**src/rtl/cmp_brnch_pkg.sv**
```systemverilog
// cmp_brnch_pkg: opcode encodings shared by the instruction decoder and the compare-and-branch unit
package cmp_brnch_pkg;
  localparam logic [2:0] OP_LT  = 3'b000;
  localparam logic [2:0] OP_GT  = 3'b001;
  localparam logic [2:0] OP_EQ  = 3'b010;
  localparam logic [2:0] OP_GTE = 3'b011;
  localparam logic [2:0] OP_LTE = 3'b100;
  localparam logic [2:0] OP_NE  = 3'b101;
  localparam logic [2:0] OP_BE  = 3'b110;
  localparam logic [2:0] OP_BNE = 3'b111;
endpackage

```
**src/rtl/cmp_brnch_cond.sv**
```systemverilog
// cmp_brnch_cond: combinational condition bit for unsigned compares and branch-on-flag tests
module cmp_brnch_cond
  import cmp_brnch_pkg::*;
#(
  parameter int WIDTH = 8
) (
  input  logic [2:0]       opcode,
  input  logic [WIDTH-1:0] R1,
  input  logic [WIDTH-1:0] R2,
  output logic             c
);
  logic w_lt;
  logic w_eq;
  logic w_nz;
  assign w_lt = R1 < R2;
  assign w_eq = R1 == R2;
  assign w_nz = |R1;
  // every relation derives from lt/eq; branch ops look at R1 alone
  always_comb begin
    c = opcode == OP_LT  ? w_lt :
        opcode == OP_GT  ? !(w_lt || w_eq) :
        opcode == OP_EQ  ? w_eq :
        opcode == OP_GTE ? !w_lt :
        opcode == OP_LTE ? (w_lt || w_eq) :
        opcode == OP_NE  ? !w_eq :
        opcode == OP_BE  ? w_nz : !w_nz;
  end
endmodule

```
**src/rtl/cmp_brnch.sv**
```systemverilog
// cmp_brnch: registered compare/branch condition unit producing a 0/1 result word with valid
module cmp_brnch
  import cmp_brnch_pkg::*;
#(
  parameter int WIDTH = 8
) (
  input  logic             clk,
  input  logic             rst,
  input  logic             in_valid,
  input  logic [2:0]       opcode,
  input  logic [WIDTH-1:0] R1,
  input  logic [WIDTH-1:0] R2,
  output logic [WIDTH-1:0] RD,
  output logic             out_valid
);
  logic             w_c;
  logic [WIDTH-1:0] r_rd;
  logic             r_valid;
  cmp_brnch_cond #(.WIDTH(WIDTH)) u_cond (
    .opcode(opcode),
    .R1    (R1),
    .R2    (R2),
    .c     (w_c)
  );
  always_ff @(posedge clk or posedge rst) begin
    if (rst) begin
      r_rd    <= '0;
      r_valid <= 1'b0;
    end else begin
      r_valid <= in_valid;
      if (in_valid) r_rd <= {{(WIDTH-1){1'b0}}, w_c};
    end
  end
  assign RD        = r_rd;
  assign out_valid = r_valid;
endmodule

```
**config.mk**
```make
export PLATFORM = asap7
export DESIGN_NAME = cmp_brnch
export DESIGN_NICKNAME = d
export VERILOG_FILES = /design/src/rtl/cmp_brnch_pkg.sv /design/src/rtl/cmp_brnch_cond.sv /design/src/rtl/cmp_brnch.sv
export SDC_FILE = /design/constraint.sdc
export NUM_CORES = 1
export LEC_CHECK = 0
export BUFFER_PORTS_ARGS = -buffer_cell BUFx2_ASAP7_75t_R
export CORE_MARGIN = 1
export CORE_UTILIZATION = 25
export CORNER = TC
export DETAILED_ROUTE_END_ITERATION = 8
export PLACE_DENSITY = 0.61
export SLEW_MARGIN = 5
export SYNTH_ARGS = -nofsm -noshare
export SYNTH_HDL_FRONTEND = slang
export SYNTH_HIERARCHICAL = 1
export SYNTH_MINIMUM_KEEP_SIZE = 0
export SYNTH_SLANG_ARGS = --single-unit
```
**constraint.sdc**
```tcl
# times in ps, capacitances in fF
create_clock -name clk -period 270 [get_ports clk]
set_clock_uncertainty 15 [all_clocks]
set_input_delay 40.5 -clock clk [delete_from_list [all_inputs] [get_ports clk]]
set_output_delay 40.5 -clock clk [all_outputs]
set_load 1 [all_outputs]
```
==> metrics.log, run 1 <==
INFO  metric run_status = finished, final reports clean
INFO  metric synthFlopType = DFFASRHQNx1_ASAP7_75t_R
INFO  metric yosys.cell_types.count = 27
INFO  metric cp.arrival = 252 ps
INFO  metric max-slew-margin-rel = 90.27%
INFO  metric antenna-diode-count = 0
INFO  metric rr_worst_depth = 2
INFO  metric synth_largest_type_area_fraction = 11.40%
INFO  metric floorplan.die.width = 7.156 um
INFO  metric htree_levels = 1
INFO  metric ant_nets = 0
INFO  metric detailedPlace.worstSlack = -17.66 ps
INFO  metric grt_first_pass_wirelength = 243 um
INFO  metric comb_power_share = 55.8%
INFO  metric globalRoute.busiestLayer = M3
INFO  metric synth_simple_gate_area_share = 23.03%
INFO  metric worstSetupStartpointType = primary input
INFO  metric grt_setup_unrepaired = no
INFO  metric synthTopCellsByArea = DFFASRHQNx1_ASAP7_75t_R, BUFx2_ASAP7_75t_R, INVx1_ASAP7_75t_R, XOR2x2_ASAP7_75t_R, NAND2x1_ASAP7_75t_R
INFO  metric grt_pass1_vias = 685
INFO  metric ys_seq_elements = 2
INFO  metric p_int = 0.00003684 W
INFO  metric slowest_delay = 45 ps
INFO  metric synth_xor_area_share = 19.96%
INFO  metric grt_max_degree = 6
INFO  metric worst-path-buf-inv = 2
INFO  metric cp_top_family = compound AO/OA/AOI/OAI gates
INFO  metric power_frac_seq = 16.2%
INFO  metric cts.repair.resized = 0
INFO  metric wire_per_inst = 1.037 um
INFO  metric tightestPinTransition = 31.13 ps
INFO  metric global_route.usage.total = 3.765%
INFO  metric fraction_of_registers_with_async_set_reset = 100.0%
INFO  metric clock_group_share_of_total_power = 28.1%
INFO  metric fin_setup_tns = 0 ps
INFO  metric finalWorstSetupSlack = 16.70 ps
INFO  metric clock_network_latency_to_the_later_pin_of_the_worst_skew_pair = 32 ps
INFO  metric clk_pin_slew = 7 ps
INFO  metric layout_min_cycle_time = 253.3 ps
INFO  metric drv_slew = 0
INFO  metric drt_iter0_drcs = 6
INFO  metric placedCellCount = 129
INFO  metric initial_core_utilization = 26.66%
INFO  metric fp.dieH = 7.156 um
INFO  metric detailedPlacementHpwl = 134.2 um
INFO  metric grt.m2_usage = 5.744%
INFO  metric synth_warnings = 33
INFO  metric cp_max_fo = 3
INFO  metric final-setup-viol-count = 0
INFO  metric grt_total_ovfl = 0
INFO  metric layoutNonFillerInstCount = 134
INFO  metric max-cap-violations = 0
INFO  metric use_m3 = 7.170%
INFO  metric clock_sink_count = 2
INFO  metric 1st_pass_router_iterations = 2
INFO  metric syn_area_per_cell = 0.1072 sq um
INFO  metric synth_common_cells = INVx1_ASAP7_75t_R, BUFx2_ASAP7_75t_R, NAND2x1_ASAP7_75t_R
INFO  metric min-delay-path-class = in -> async
INFO  metric areaGrowthSynthToFinish = 53.96%
INFO  metric final-hold-violation-count = 0
INFO  metric yosysSeqAreaShare = 11.40%
INFO  metric route.vias.total = 586
INFO  metric final_core_util = 41.05%
INFO  metric m4_wirelength = 22 um
INFO  metric avgViaCountPerCell = 4.373
INFO  metric wire_length_on_m3 = 62 um
INFO  metric power_per_cell_area = 5383 nW/um^2
INFO  metric share_of_post_route_cells_with_drive_strength_above_1 = 55.10%
INFO  metric wl_m2 = 39 um
INFO  metric clock-root-buffer = BUFx2_ASAP7_75t_R
INFO  metric dominant_combinational_cell_family_by_area_after_synthesis = compound AO/OA/AOI/OAI gates
INFO  metric p_sw = 0.00001825 W
INFO  metric placementRows = 18
INFO  metric synthesis.area = 6.648 sq um
INFO  metric peakVddDrop = 2141 uV
INFO  metric crit_path_cells = BUFx2, XOR2x1, OR4x1, AO21x1, AO32x1, AOI211x1, INVx2, NAND2x1, OA21x2
INFO  metric synth_most_common_cell = INVx1_ASAP7_75t_R
INFO  metric crit_path_cell_count = 9
INFO  metric crit_required = 269 ps
INFO  metric synthCells = 62
INFO  metric die-area = 51.21 sq um
INFO  metric coreArea = 24.93 sq um
INFO  metric area_share_of_fa_ha_maj_cells_after_synthesis = 3.947%
INFO  metric cts-buffers-inserted = 3
INFO  metric kind_of_end_point_of_the_critical_path = flop
INFO  metric boundaryPins = 31
INFO  metric p_leak = 6.928 nW
INFO  metric holdWs = 9.316 ps
INFO  metric global_route.usage.m4 = 3.060%
INFO  metric drt_wl_total = 139 um
INFO  metric clk_path_buf_depth = 2
INFO  metric clock.fmax = 3948 MHz
INFO  metric cts_tree = built
INFO  metric cp_slowest_cell = OR4x1_ASAP7_75t_R
INFO  metric numPortBuffers = 23
INFO  metric synth_compound_area_share = 23.46%
INFO  metric synthDominantAreaCellType = DFFASRHQNx1_ASAP7_75t_R
INFO  metric final.period_utilization = 93.82%
INFO  metric remaining_drc_errors = 0
INFO  metric switching_share = 33.12%
INFO  metric gp_congestion = 0.4659
INFO  metric design.final.nets = 122
INFO  metric worst-setup-path-type = in -> reg
[stage by stage]
step | total power (W) | cell area [sq um]
after floorplan | 0.00002783 | 6.955
after global routing | 0.00005821 | 10.24
after detailed placement | 0.00003935 | 9.871
after CTS | 0.00005572 | 10.24
final | 0.00005510 | 10.24
after global placement | 0.00003905 | 9.871
[area by class of cell]
cell class / count / area [sq um]
clock buffer: 3 / 0.2187
fill: 158 / 14.70
inverter: 13 / 0.6124
multi-input combinational: 38 / 4.680
sequential: 2 / 0.7582
tap: 36 / 1.050
tie: 9 / 0.3937
timing repair buffer: 33 / 2.522
[worst register-to-register path, stage delays in order, from the launching register on]
cell	delay (ps)
DFFASRHQNx1_ASAP7_75t_R	61
INVx3_ASAP7_75t_R	11
OA21x2_ASAP7_75t_R	21
[worst paths after layout]
check	startpoint	end	slack (ps)
min in group clk	in_valid	out_valid$_DFF_PP0_	17
max reg2reg	RD[0]$_DFFE_PP0P_	RD[0]$_DFFE_PP0P_	145
max	R1[4]	RD[0]$_DFFE_PP0P_	17
min reg2reg	RD[0]$_DFFE_PP0P_	RD[0]$_DFFE_PP0P_	60
max in group asynchronous	rst	out_valid$_DFF_PP0_	216
min	rst	RD[0]$_DFFE_PP0P_	9
[metal layers]
| metal | up-vias | part of all wire [%] |
|---|---|---|
| M7 | - | 0 |
| M5 | 0 | 10 |
| M3 | 35 | 45 |
| M1 | 256 | - |
| M4 | 15 | 16 |
| M6 | 0 | 0 |
| M2 | 280 | 28 |
[flip-flops by register name, summed over array words and instances, names as in the netlist]
signal     count
RD             1
out_valid      1
[cell usage in the layout, fill, tap and decap left out]
cell and count:
TIELOx1_ASAP7_75t_R 7, TIEHIx1_ASAP7_75t_R 2, NOR2x1_ASAP7_75t_R 2, INVx3_ASAP7_75t_R 1, INVx1_ASAP7_75t_R 11, OR4x1_ASAP7_75t_R 4
NOR3x1_ASAP7_75t_R 1, BUFx2_ASAP7_75t_R 28, OA21x2_ASAP7_75t_R 3, XOR2x2_ASAP7_75t_R 3, OA22x2_ASAP7_75t_R 1, OR2x2_ASAP7_75t_R 3
XNOR2x1_ASAP7_75t_R 2, AO21x1_ASAP7_75t_R 1, AO32x1_ASAP7_75t_R 1, OAI21x1_ASAP7_75t_R 1, OA211x2_ASAP7_75t_R 1, XNOR2x2_ASAP7_75t_R 2
DFFASRHQNx1_ASAP7_75t_R 2, AO221x1_ASAP7_75t_R 2, INVx2_ASAP7_75t_R 1, BUFx3_ASAP7_75t_R 8, XOR2x1_ASAP7_75t_R 1, AOI221x1_ASAP7_75t_R 1
AOI211x1_ASAP7_75t_R 1, MAJx2_ASAP7_75t_R 2, NAND2x1_ASAP7_75t_R 5, AND2x2_ASAP7_75t_R 1
[power by group through the flow]
stage / Sequential, W / Combinational (W) / Clock (W)
CTS: 0.00000890 / 0.0000309 / 0.0000159
global placement: 0.00000898 / 0.0000301 / 0
floorplan: 0.00000897 / 0.0000189 / 0
detailed placement: 0.00000898 / 0.0000304 / 0
finish: 0.00000890 / 0.0000307 / 0.0000155
global route: 0.00000897 / 0.0000324 / 0.0000168
[kinds of logic after synthesis]
group,Yosys count
buffers and inverters,20
AND/OR/NAND/NOR,16
AO/OA/AOI/OAI,12
XOR/XNOR,8
adder cells (fa/ha/maj),2
flip-flops,2
other,2
[timing repair]
item                                    CTS  global route
endpoints found under the hold margin     3             0
endpoints found under the setup margin    0             0
hold buffers                              2             0
setup buffers                             0             0
Power figures use the tool's default switching activity.
==> run 2, diff against run 1 <==
==> constraint.sdc (replaced) <==
# times in ps, capacitances in fF
create_clock -name clk -period 300 [get_ports clk]
set_clock_uncertainty 15 [all_clocks]
set_input_delay 45 -clock clk [delete_from_list [all_inputs] [get_ports clk]]
set_output_delay 45 -clock clk [all_outputs]
set_load 1 [all_outputs]
==> metrics.log, run 2 (same netlist as run 1, synthesis figures left out) <==
INFO  metric final-hold-violation-count = 0
INFO  metric coreArea = 24.93 sq um
INFO  metric final-setup-viol-count = 0
INFO  metric clock_sink_count = 2
INFO  metric power_per_cell_area = 4981 nW/um^2
INFO  metric max-cap-violations = 0
INFO  metric drt_iter0_drcs = 4
INFO  metric clk_path_buf_depth = 2
INFO  metric cts_tree = built
INFO  metric p_leak = 5.952 nW
INFO  metric wire_per_inst = 1.056 um
INFO  metric final_cell_mix = BUFx2_ASAP7_75t_R, INVx1_ASAP7_75t_R, TIELOx1_ASAP7_75t_R
INFO  metric avgViaCountPerCell = 4.349
INFO  metric cp.arrival = 260 ps
INFO  metric crit_path_cells = BUFx2, XOR2x1, OR4x1, NOR3x1, OA211x2, NOR2x1, AOI211x1, INVx2, NAND2x1, OA21x2
INFO  metric detailedPlacementHpwl = 126.9 um
INFO  metric final.period_utilization = 87.06%
INFO  metric route.vias.total = 548
INFO  metric r2r-start = RD[0]$_DFFE_PP0P_
INFO  metric crit_required = 299 ps
INFO  metric worst-setup-path-type = in -> reg
INFO  metric remaining_drc_errors = 0
INFO  metric r2r_slack = 174 ps
INFO  metric wl_m2 = 36 um
INFO  metric min-delay-path-class = in -> reg
INFO  metric boundaryPins = 31
INFO  metric m4_wirelength = 20 um
INFO  metric ant_nets = 0
INFO  metric wire_length_on_m3 = 64 um
INFO  metric slowest_delay = 45 ps
INFO  metric grt_total_ovfl = 0
INFO  metric kind_of_end_point_of_the_critical_path = flop
INFO  metric numPortBuffers = 23
INFO  metric timing.hold.worst_path_depth = 1
INFO  metric clock.fmax = 3829 MHz
INFO  metric initial_core_utilization = 26.66%
INFO  metric timing.hold.worst_endpoint = out_valid$_DFF_PP0_
INFO  metric clock-root-buffer = BUFx2_ASAP7_75t_R
INFO  metric detailedPlace.worstSlack = 5.399 ps
INFO  metric cts.repair.resized = 0
INFO  metric antenna-diode-count = 0
INFO  metric final_common_cell = BUFx2_ASAP7_75t_R
INFO  metric fp.dieH = 7.156 um
INFO  metric report.power.total = 0.00004757 W
INFO  metric die-area = 51.21 sq um
INFO  metric areaGrowthSynthToFinish = 43.65%
INFO  metric htree_levels = 1
INFO  metric drt_wl_total = 133 um
INFO  metric gp_congestion = 0.4637
INFO  metric fin_setup_tns = 0 ps
INFO  metric peakVddDrop = 1912 uV
INFO  metric global_route.usage.total = 3.607%
INFO  metric grt_first_pass_wirelength = 223 um
INFO  metric grt_setup_unrepaired = no
INFO  metric drv_slew = 0
INFO  metric layout_min_cycle_time = 261.2 ps
INFO  metric share_of_post_route_cells_with_drive_strength_above_1 = 51.11%
INFO  metric rr_worst_depth = 2
INFO  metric placementRows = 18
INFO  metric run_status = finished, final reports clean
INFO  metric clk_pin_slew = 7 ps
INFO  metric cts-buffers-inserted = 3
INFO  metric grt_pass1_vias = 618
INFO  metric worstSetupStartpointType = primary input
INFO  metric worst_r2r_endpoint = RD[0]$_DFFE_PP0P_
INFO  metric grt_max_degree = 6
INFO  metric cp_max_fo = 3
INFO  metric clock_network_latency_to_the_later_pin_of_the_worst_skew_pair = 33 ps
INFO  metric finalWorstSetupSlack = 38.82 ps
INFO  metric min_from = in_valid
INFO  metric tightestPinTransition = 31.70 ps
INFO  metric 1st_pass_router_iterations = 3
INFO  metric floorplan.die.width = 7.156 um
INFO  metric cp_slowest_cell = OR4x1_ASAP7_75t_R
INFO  metric critical_path_launch_point = R1[4]
INFO  metric design.final.nets = 114
INFO  metric max-slew-margin-rel = 90.09%
run 2: changes by cell type in the layout (fill, tap and decap cells not counted):
cell               change
BUFx2_ASAP7_75t_R      -1
BUFx3_ASAP7_75t_R      -7
run 2: area by class of cell:
class / count / area, sq um
clock buffers: 3 / 0.2187
inverters: 13 / 0.6124
fillers: 152 / 15.38
repair buffers: 25 / 1.837
flip-flops and latches: 2 / 0.7582
well taps: 36 / 1.050
tie cells: 9 / 0.3937
multi-input cells: 38 / 4.680
run 2: timing repair:
action	in CTS	in global routing
hold buffers	1	0
setup buffers	0	0
endpoints found under the hold margin	2	0
setup endpoints to repair	0	0
run 2: worst max-delay path by stage:
stage                        end  cells past startpoint
3_3_place_gp   RD[0]$_DFFE_PP0P_                     10
5_1_grt        RD[0]$_DFFE_PP0P_                     10
4_1_cts        RD[0]$_DFFE_PP0P_                     10
2_1_floorplan  RD[0]$_DFFE_PP0P_                      8
3_5_place_dp   RD[0]$_DFFE_PP0P_                     10
6_report       RD[0]$_DFFE_PP0P_                     10
run 2: worst max-delay path: cells and delay by family:
kind,cells,cell delay [ps]
simple gates,4,88
compound gates,3,72
buf+inv,2,29
xor+xnor,1,25
run 2: layer usage:
layer | vias to the layer above | track usage, % | share of wire [%]
M1 | 240 | - | -
M2 | 258 | 4.860 | 27
M3 | 34 | 7.358 | 48
M4 | 16 | 2.978 | 15
M5 | 0 | 2.705 | 9.0
M6 | 0 | 0 | 0
M7 | - | 0 | 0
run 2: power by group:
part	switching, W	internal, W	leakage (nW)
clock network	0.00000430	0.00000996	0.205
registers	0.000000468	0.00000755	0.371
logic	0.0000114	0.0000138	5.38
total	0.0000162	0.0000314	5.95
run 2: per-stage QoR:
stage | hold WS, ps | std cells | util [%] | instance area (sq um)
after CTS | 2.961 | 126 | 38.30 | 9.550
final | 3.941 | 126 | 38.30 | 9.550
after detailed placement | 31.43 | 122 | 37.13 | 9.258
after global routing | 1.156 | 126 | 38.30 | 9.550
after global placement | 31.32 | 122 | 37.13 | 9.258
after floorplan | 13.96 | 69 | - | 6.955
==> run 3, diff against run 2 <==
--- a/config.mk
+++ b/config.mk
@@ -10,7 +10,9 @@
 export CORE_UTILIZATION = 25
 export CORNER = TC
 export DETAILED_ROUTE_END_ITERATION = 8
+export HOLD_SLACK_MARGIN = 5.0
 export PLACE_DENSITY = 0.61
+export REMOVE_ABC_BUFFERS = 1
 export SLEW_MARGIN = 5
 export SYNTH_ARGS = -nofsm -noshare
 export SYNTH_HDL_FRONTEND = slang
==> metrics.log, run 3 (same netlist as run 1, synthesis figures left out) <==
INFO  metric drt_wl_total = 128 um
INFO  metric final-setup-viol-count = 0
INFO  metric post-route-cell-area = 9.623 sq um
INFO  metric layout_fillers = 148
INFO  metric critical_path_launch_point = R1[4]
INFO  metric grt_setup_unrepaired = no
INFO  metric final_cell_mix = BUFx2_ASAP7_75t_R, INVx1_ASAP7_75t_R, TIELOx1_ASAP7_75t_R
INFO  metric drv_slew = 0
INFO  metric detailed_place.area = 9.258 sq um
INFO  metric gp_congestion = 0.4608
INFO  metric seq_area = 0.7582 sq um
INFO  metric share_of_post_route_cells_with_drive_strength_above_1 = 51.65%
INFO  metric postCtsSetupRepairBufs = 0
INFO  metric worstSetupStartpointType = primary input
INFO  metric placementRows = 18
INFO  metric max-cap-violations = 0
INFO  metric boundaryPins = 31
INFO  metric avgViaCountPerCell = 4.394
INFO  metric remaining_drc_errors = 0
INFO  metric drt_iter0_drcs = 3
INFO  metric cts-buffers-inserted = 3
INFO  metric areaGrowthSynthToFinish = 44.75%
INFO  metric layoutNonFillerInstCount = 127
INFO  metric htree_levels = 1
INFO  metric cts_hold_buf = 2
INFO  metric floorplan.die.width = 7.156 um
INFO  metric cp_max_fo = 3
INFO  metric grt_total_ovfl = 0
INFO  metric peakVddDrop = 2016 uV
INFO  metric clock_sink_count = 2
INFO  metric holdWs = 13.44 ps
INFO  metric grt_pass1_vias = 608
INFO  metric ant_nets = 0
INFO  metric grt_first_pass_wirelength = 224 um
INFO  metric die-area = 51.21 sq um
INFO  metric cts.repair.resized = 0
INFO  metric placedCellCount = 122
INFO  metric max-slew-margin-rel = 90.17%
INFO  metric clock-root-buffer = BUFx2_ASAP7_75t_R
INFO  metric wire_per_inst = 1.008 um
INFO  metric final.period_utilization = 86.71%
INFO  metric global_route.usage.total = 3.364%
INFO  metric crit_required = 299 ps
INFO  metric clock.fmax = 3844 MHz
INFO  metric fp.dieH = 7.156 um
INFO  metric report.power.total = 0.00004750 W
INFO  metric min-delay-path-class = in -> async
INFO  metric rr_worst_depth = 2
INFO  metric clock_network_latency_to_the_later_pin_of_the_worst_skew_pair = 32 ps
INFO  metric clk_pin_slew = 7 ps
INFO  metric run_status = finished, final reports clean
INFO  metric detailedPlacementHpwl = 124.2 um
INFO  metric worst_r2r_endpoint = RD[0]$_DFFE_PP0P_
INFO  metric multi_input_area = 4.680 sq um
INFO  metric tightestPinTransition = 31.47 ps
INFO  metric 1st_pass_router_iterations = 2
INFO  metric power_per_cell_area = 4936 nW/um^2
INFO  metric numPortBuffers = 23
INFO  metric fin_setup_tns = 0 ps
INFO  metric p_leak = 6.021 nW
INFO  metric kind_of_end_point_of_the_critical_path = flop
INFO  metric cp.arrival = 259 ps
INFO  metric cts_tree = built
INFO  metric route.vias.total = 558
INFO  metric coreArea = 24.93 sq um
INFO  metric grt_max_degree = 6
INFO  metric final-hold-violation-count = 0
INFO  metric worst-setup-path-type = in -> reg
INFO  metric initial_core_utilization = 26.66%
INFO  metric design.final.nets = 115
INFO  metric layout_min_cycle_time = 260.1 ps
INFO  metric clk_path_buf_depth = 2
INFO  metric r2r_slack = 175 ps
INFO  metric antenna-diode-count = 0
INFO  metric r2r-start = RD[0]$_DFFE_PP0P_
INFO  metric final_common_cell = BUFx2_ASAP7_75t_R
-- run 3: cell count changes in the layout (fill, tap and decap cells not counted), sizes merged --
cell  change
BUF       +1
-- run 3: worst max-delay path by stage --
stage,slack [ps],to
finish,40,RD[0]$_DFFE_PP0P_
global route,35,RD[0]$_DFFE_PP0P_
CTS,38,RD[0]$_DFFE_PP0P_
detailed placement,6,RD[0]$_DFFE_PP0P_
global placement,8,RD[0]$_DFFE_PP0P_
floorplan,34,RD[0]$_DFFE_PP0P_
-- run 3: cell type report --
| cell class | count | area share, % |
|---|---|---|
| Inverter | 13 | 6.364 |
| Multi-Input combinational cell | 38 | 48.64 |
| Clock buffer | 3 | 2.273 |
| Timing Repair Buffer | 26 | 19.85 |
| Sequential cell | 2 | 7.879 |
| Tie cell | 9 | 4.091 |
| Tap cell | 36 | 10.91 |
-- run 3: layer usage --
layer,up-vias,wire length (um),track usage [%]
M7,-,0,0
M6,0,0,0
M5,0,5,1.014
M4,10,24,3.888
M3,39,54,6.604
M2,267,43,5.162
M1,242,-,-
-- run 3: per-stage QoR --
stage | setup WS [ps] | util, %
after floorplan | 34.26 | -
after global placement | 7.546 | 37.13
after detailed placement | 5.750 | 37.13
after CTS | 38.46 | 38.60
after global routing | 34.58 | 38.60
final | 39.86 | 38.60
-- run 3: worst max-delay path, stage by stage --
cell	delay, ps
BUFx2_ASAP7_75t_R	20
XOR2x1_ASAP7_75t_R	25
OR4x1_ASAP7_75t_R	45
NOR3x1_ASAP7_75t_R	20
OA211x2_ASAP7_75t_R	32
NOR2x1_ASAP7_75t_R	11
AOI211x1_ASAP7_75t_R	18
INVx2_ASAP7_75t_R	9
NAND2x1_ASAP7_75t_R	12
OA21x2_ASAP7_75t_R	21
-- run 3: report_power, final --
group | internal (W) | switching, W
clock | 0.00000996 | 0.00000410
combinational | 0.0000140 | 0.0000114
sequential | 0.00000756 | 0.000000459
total | 0.0000315 | 0.0000160
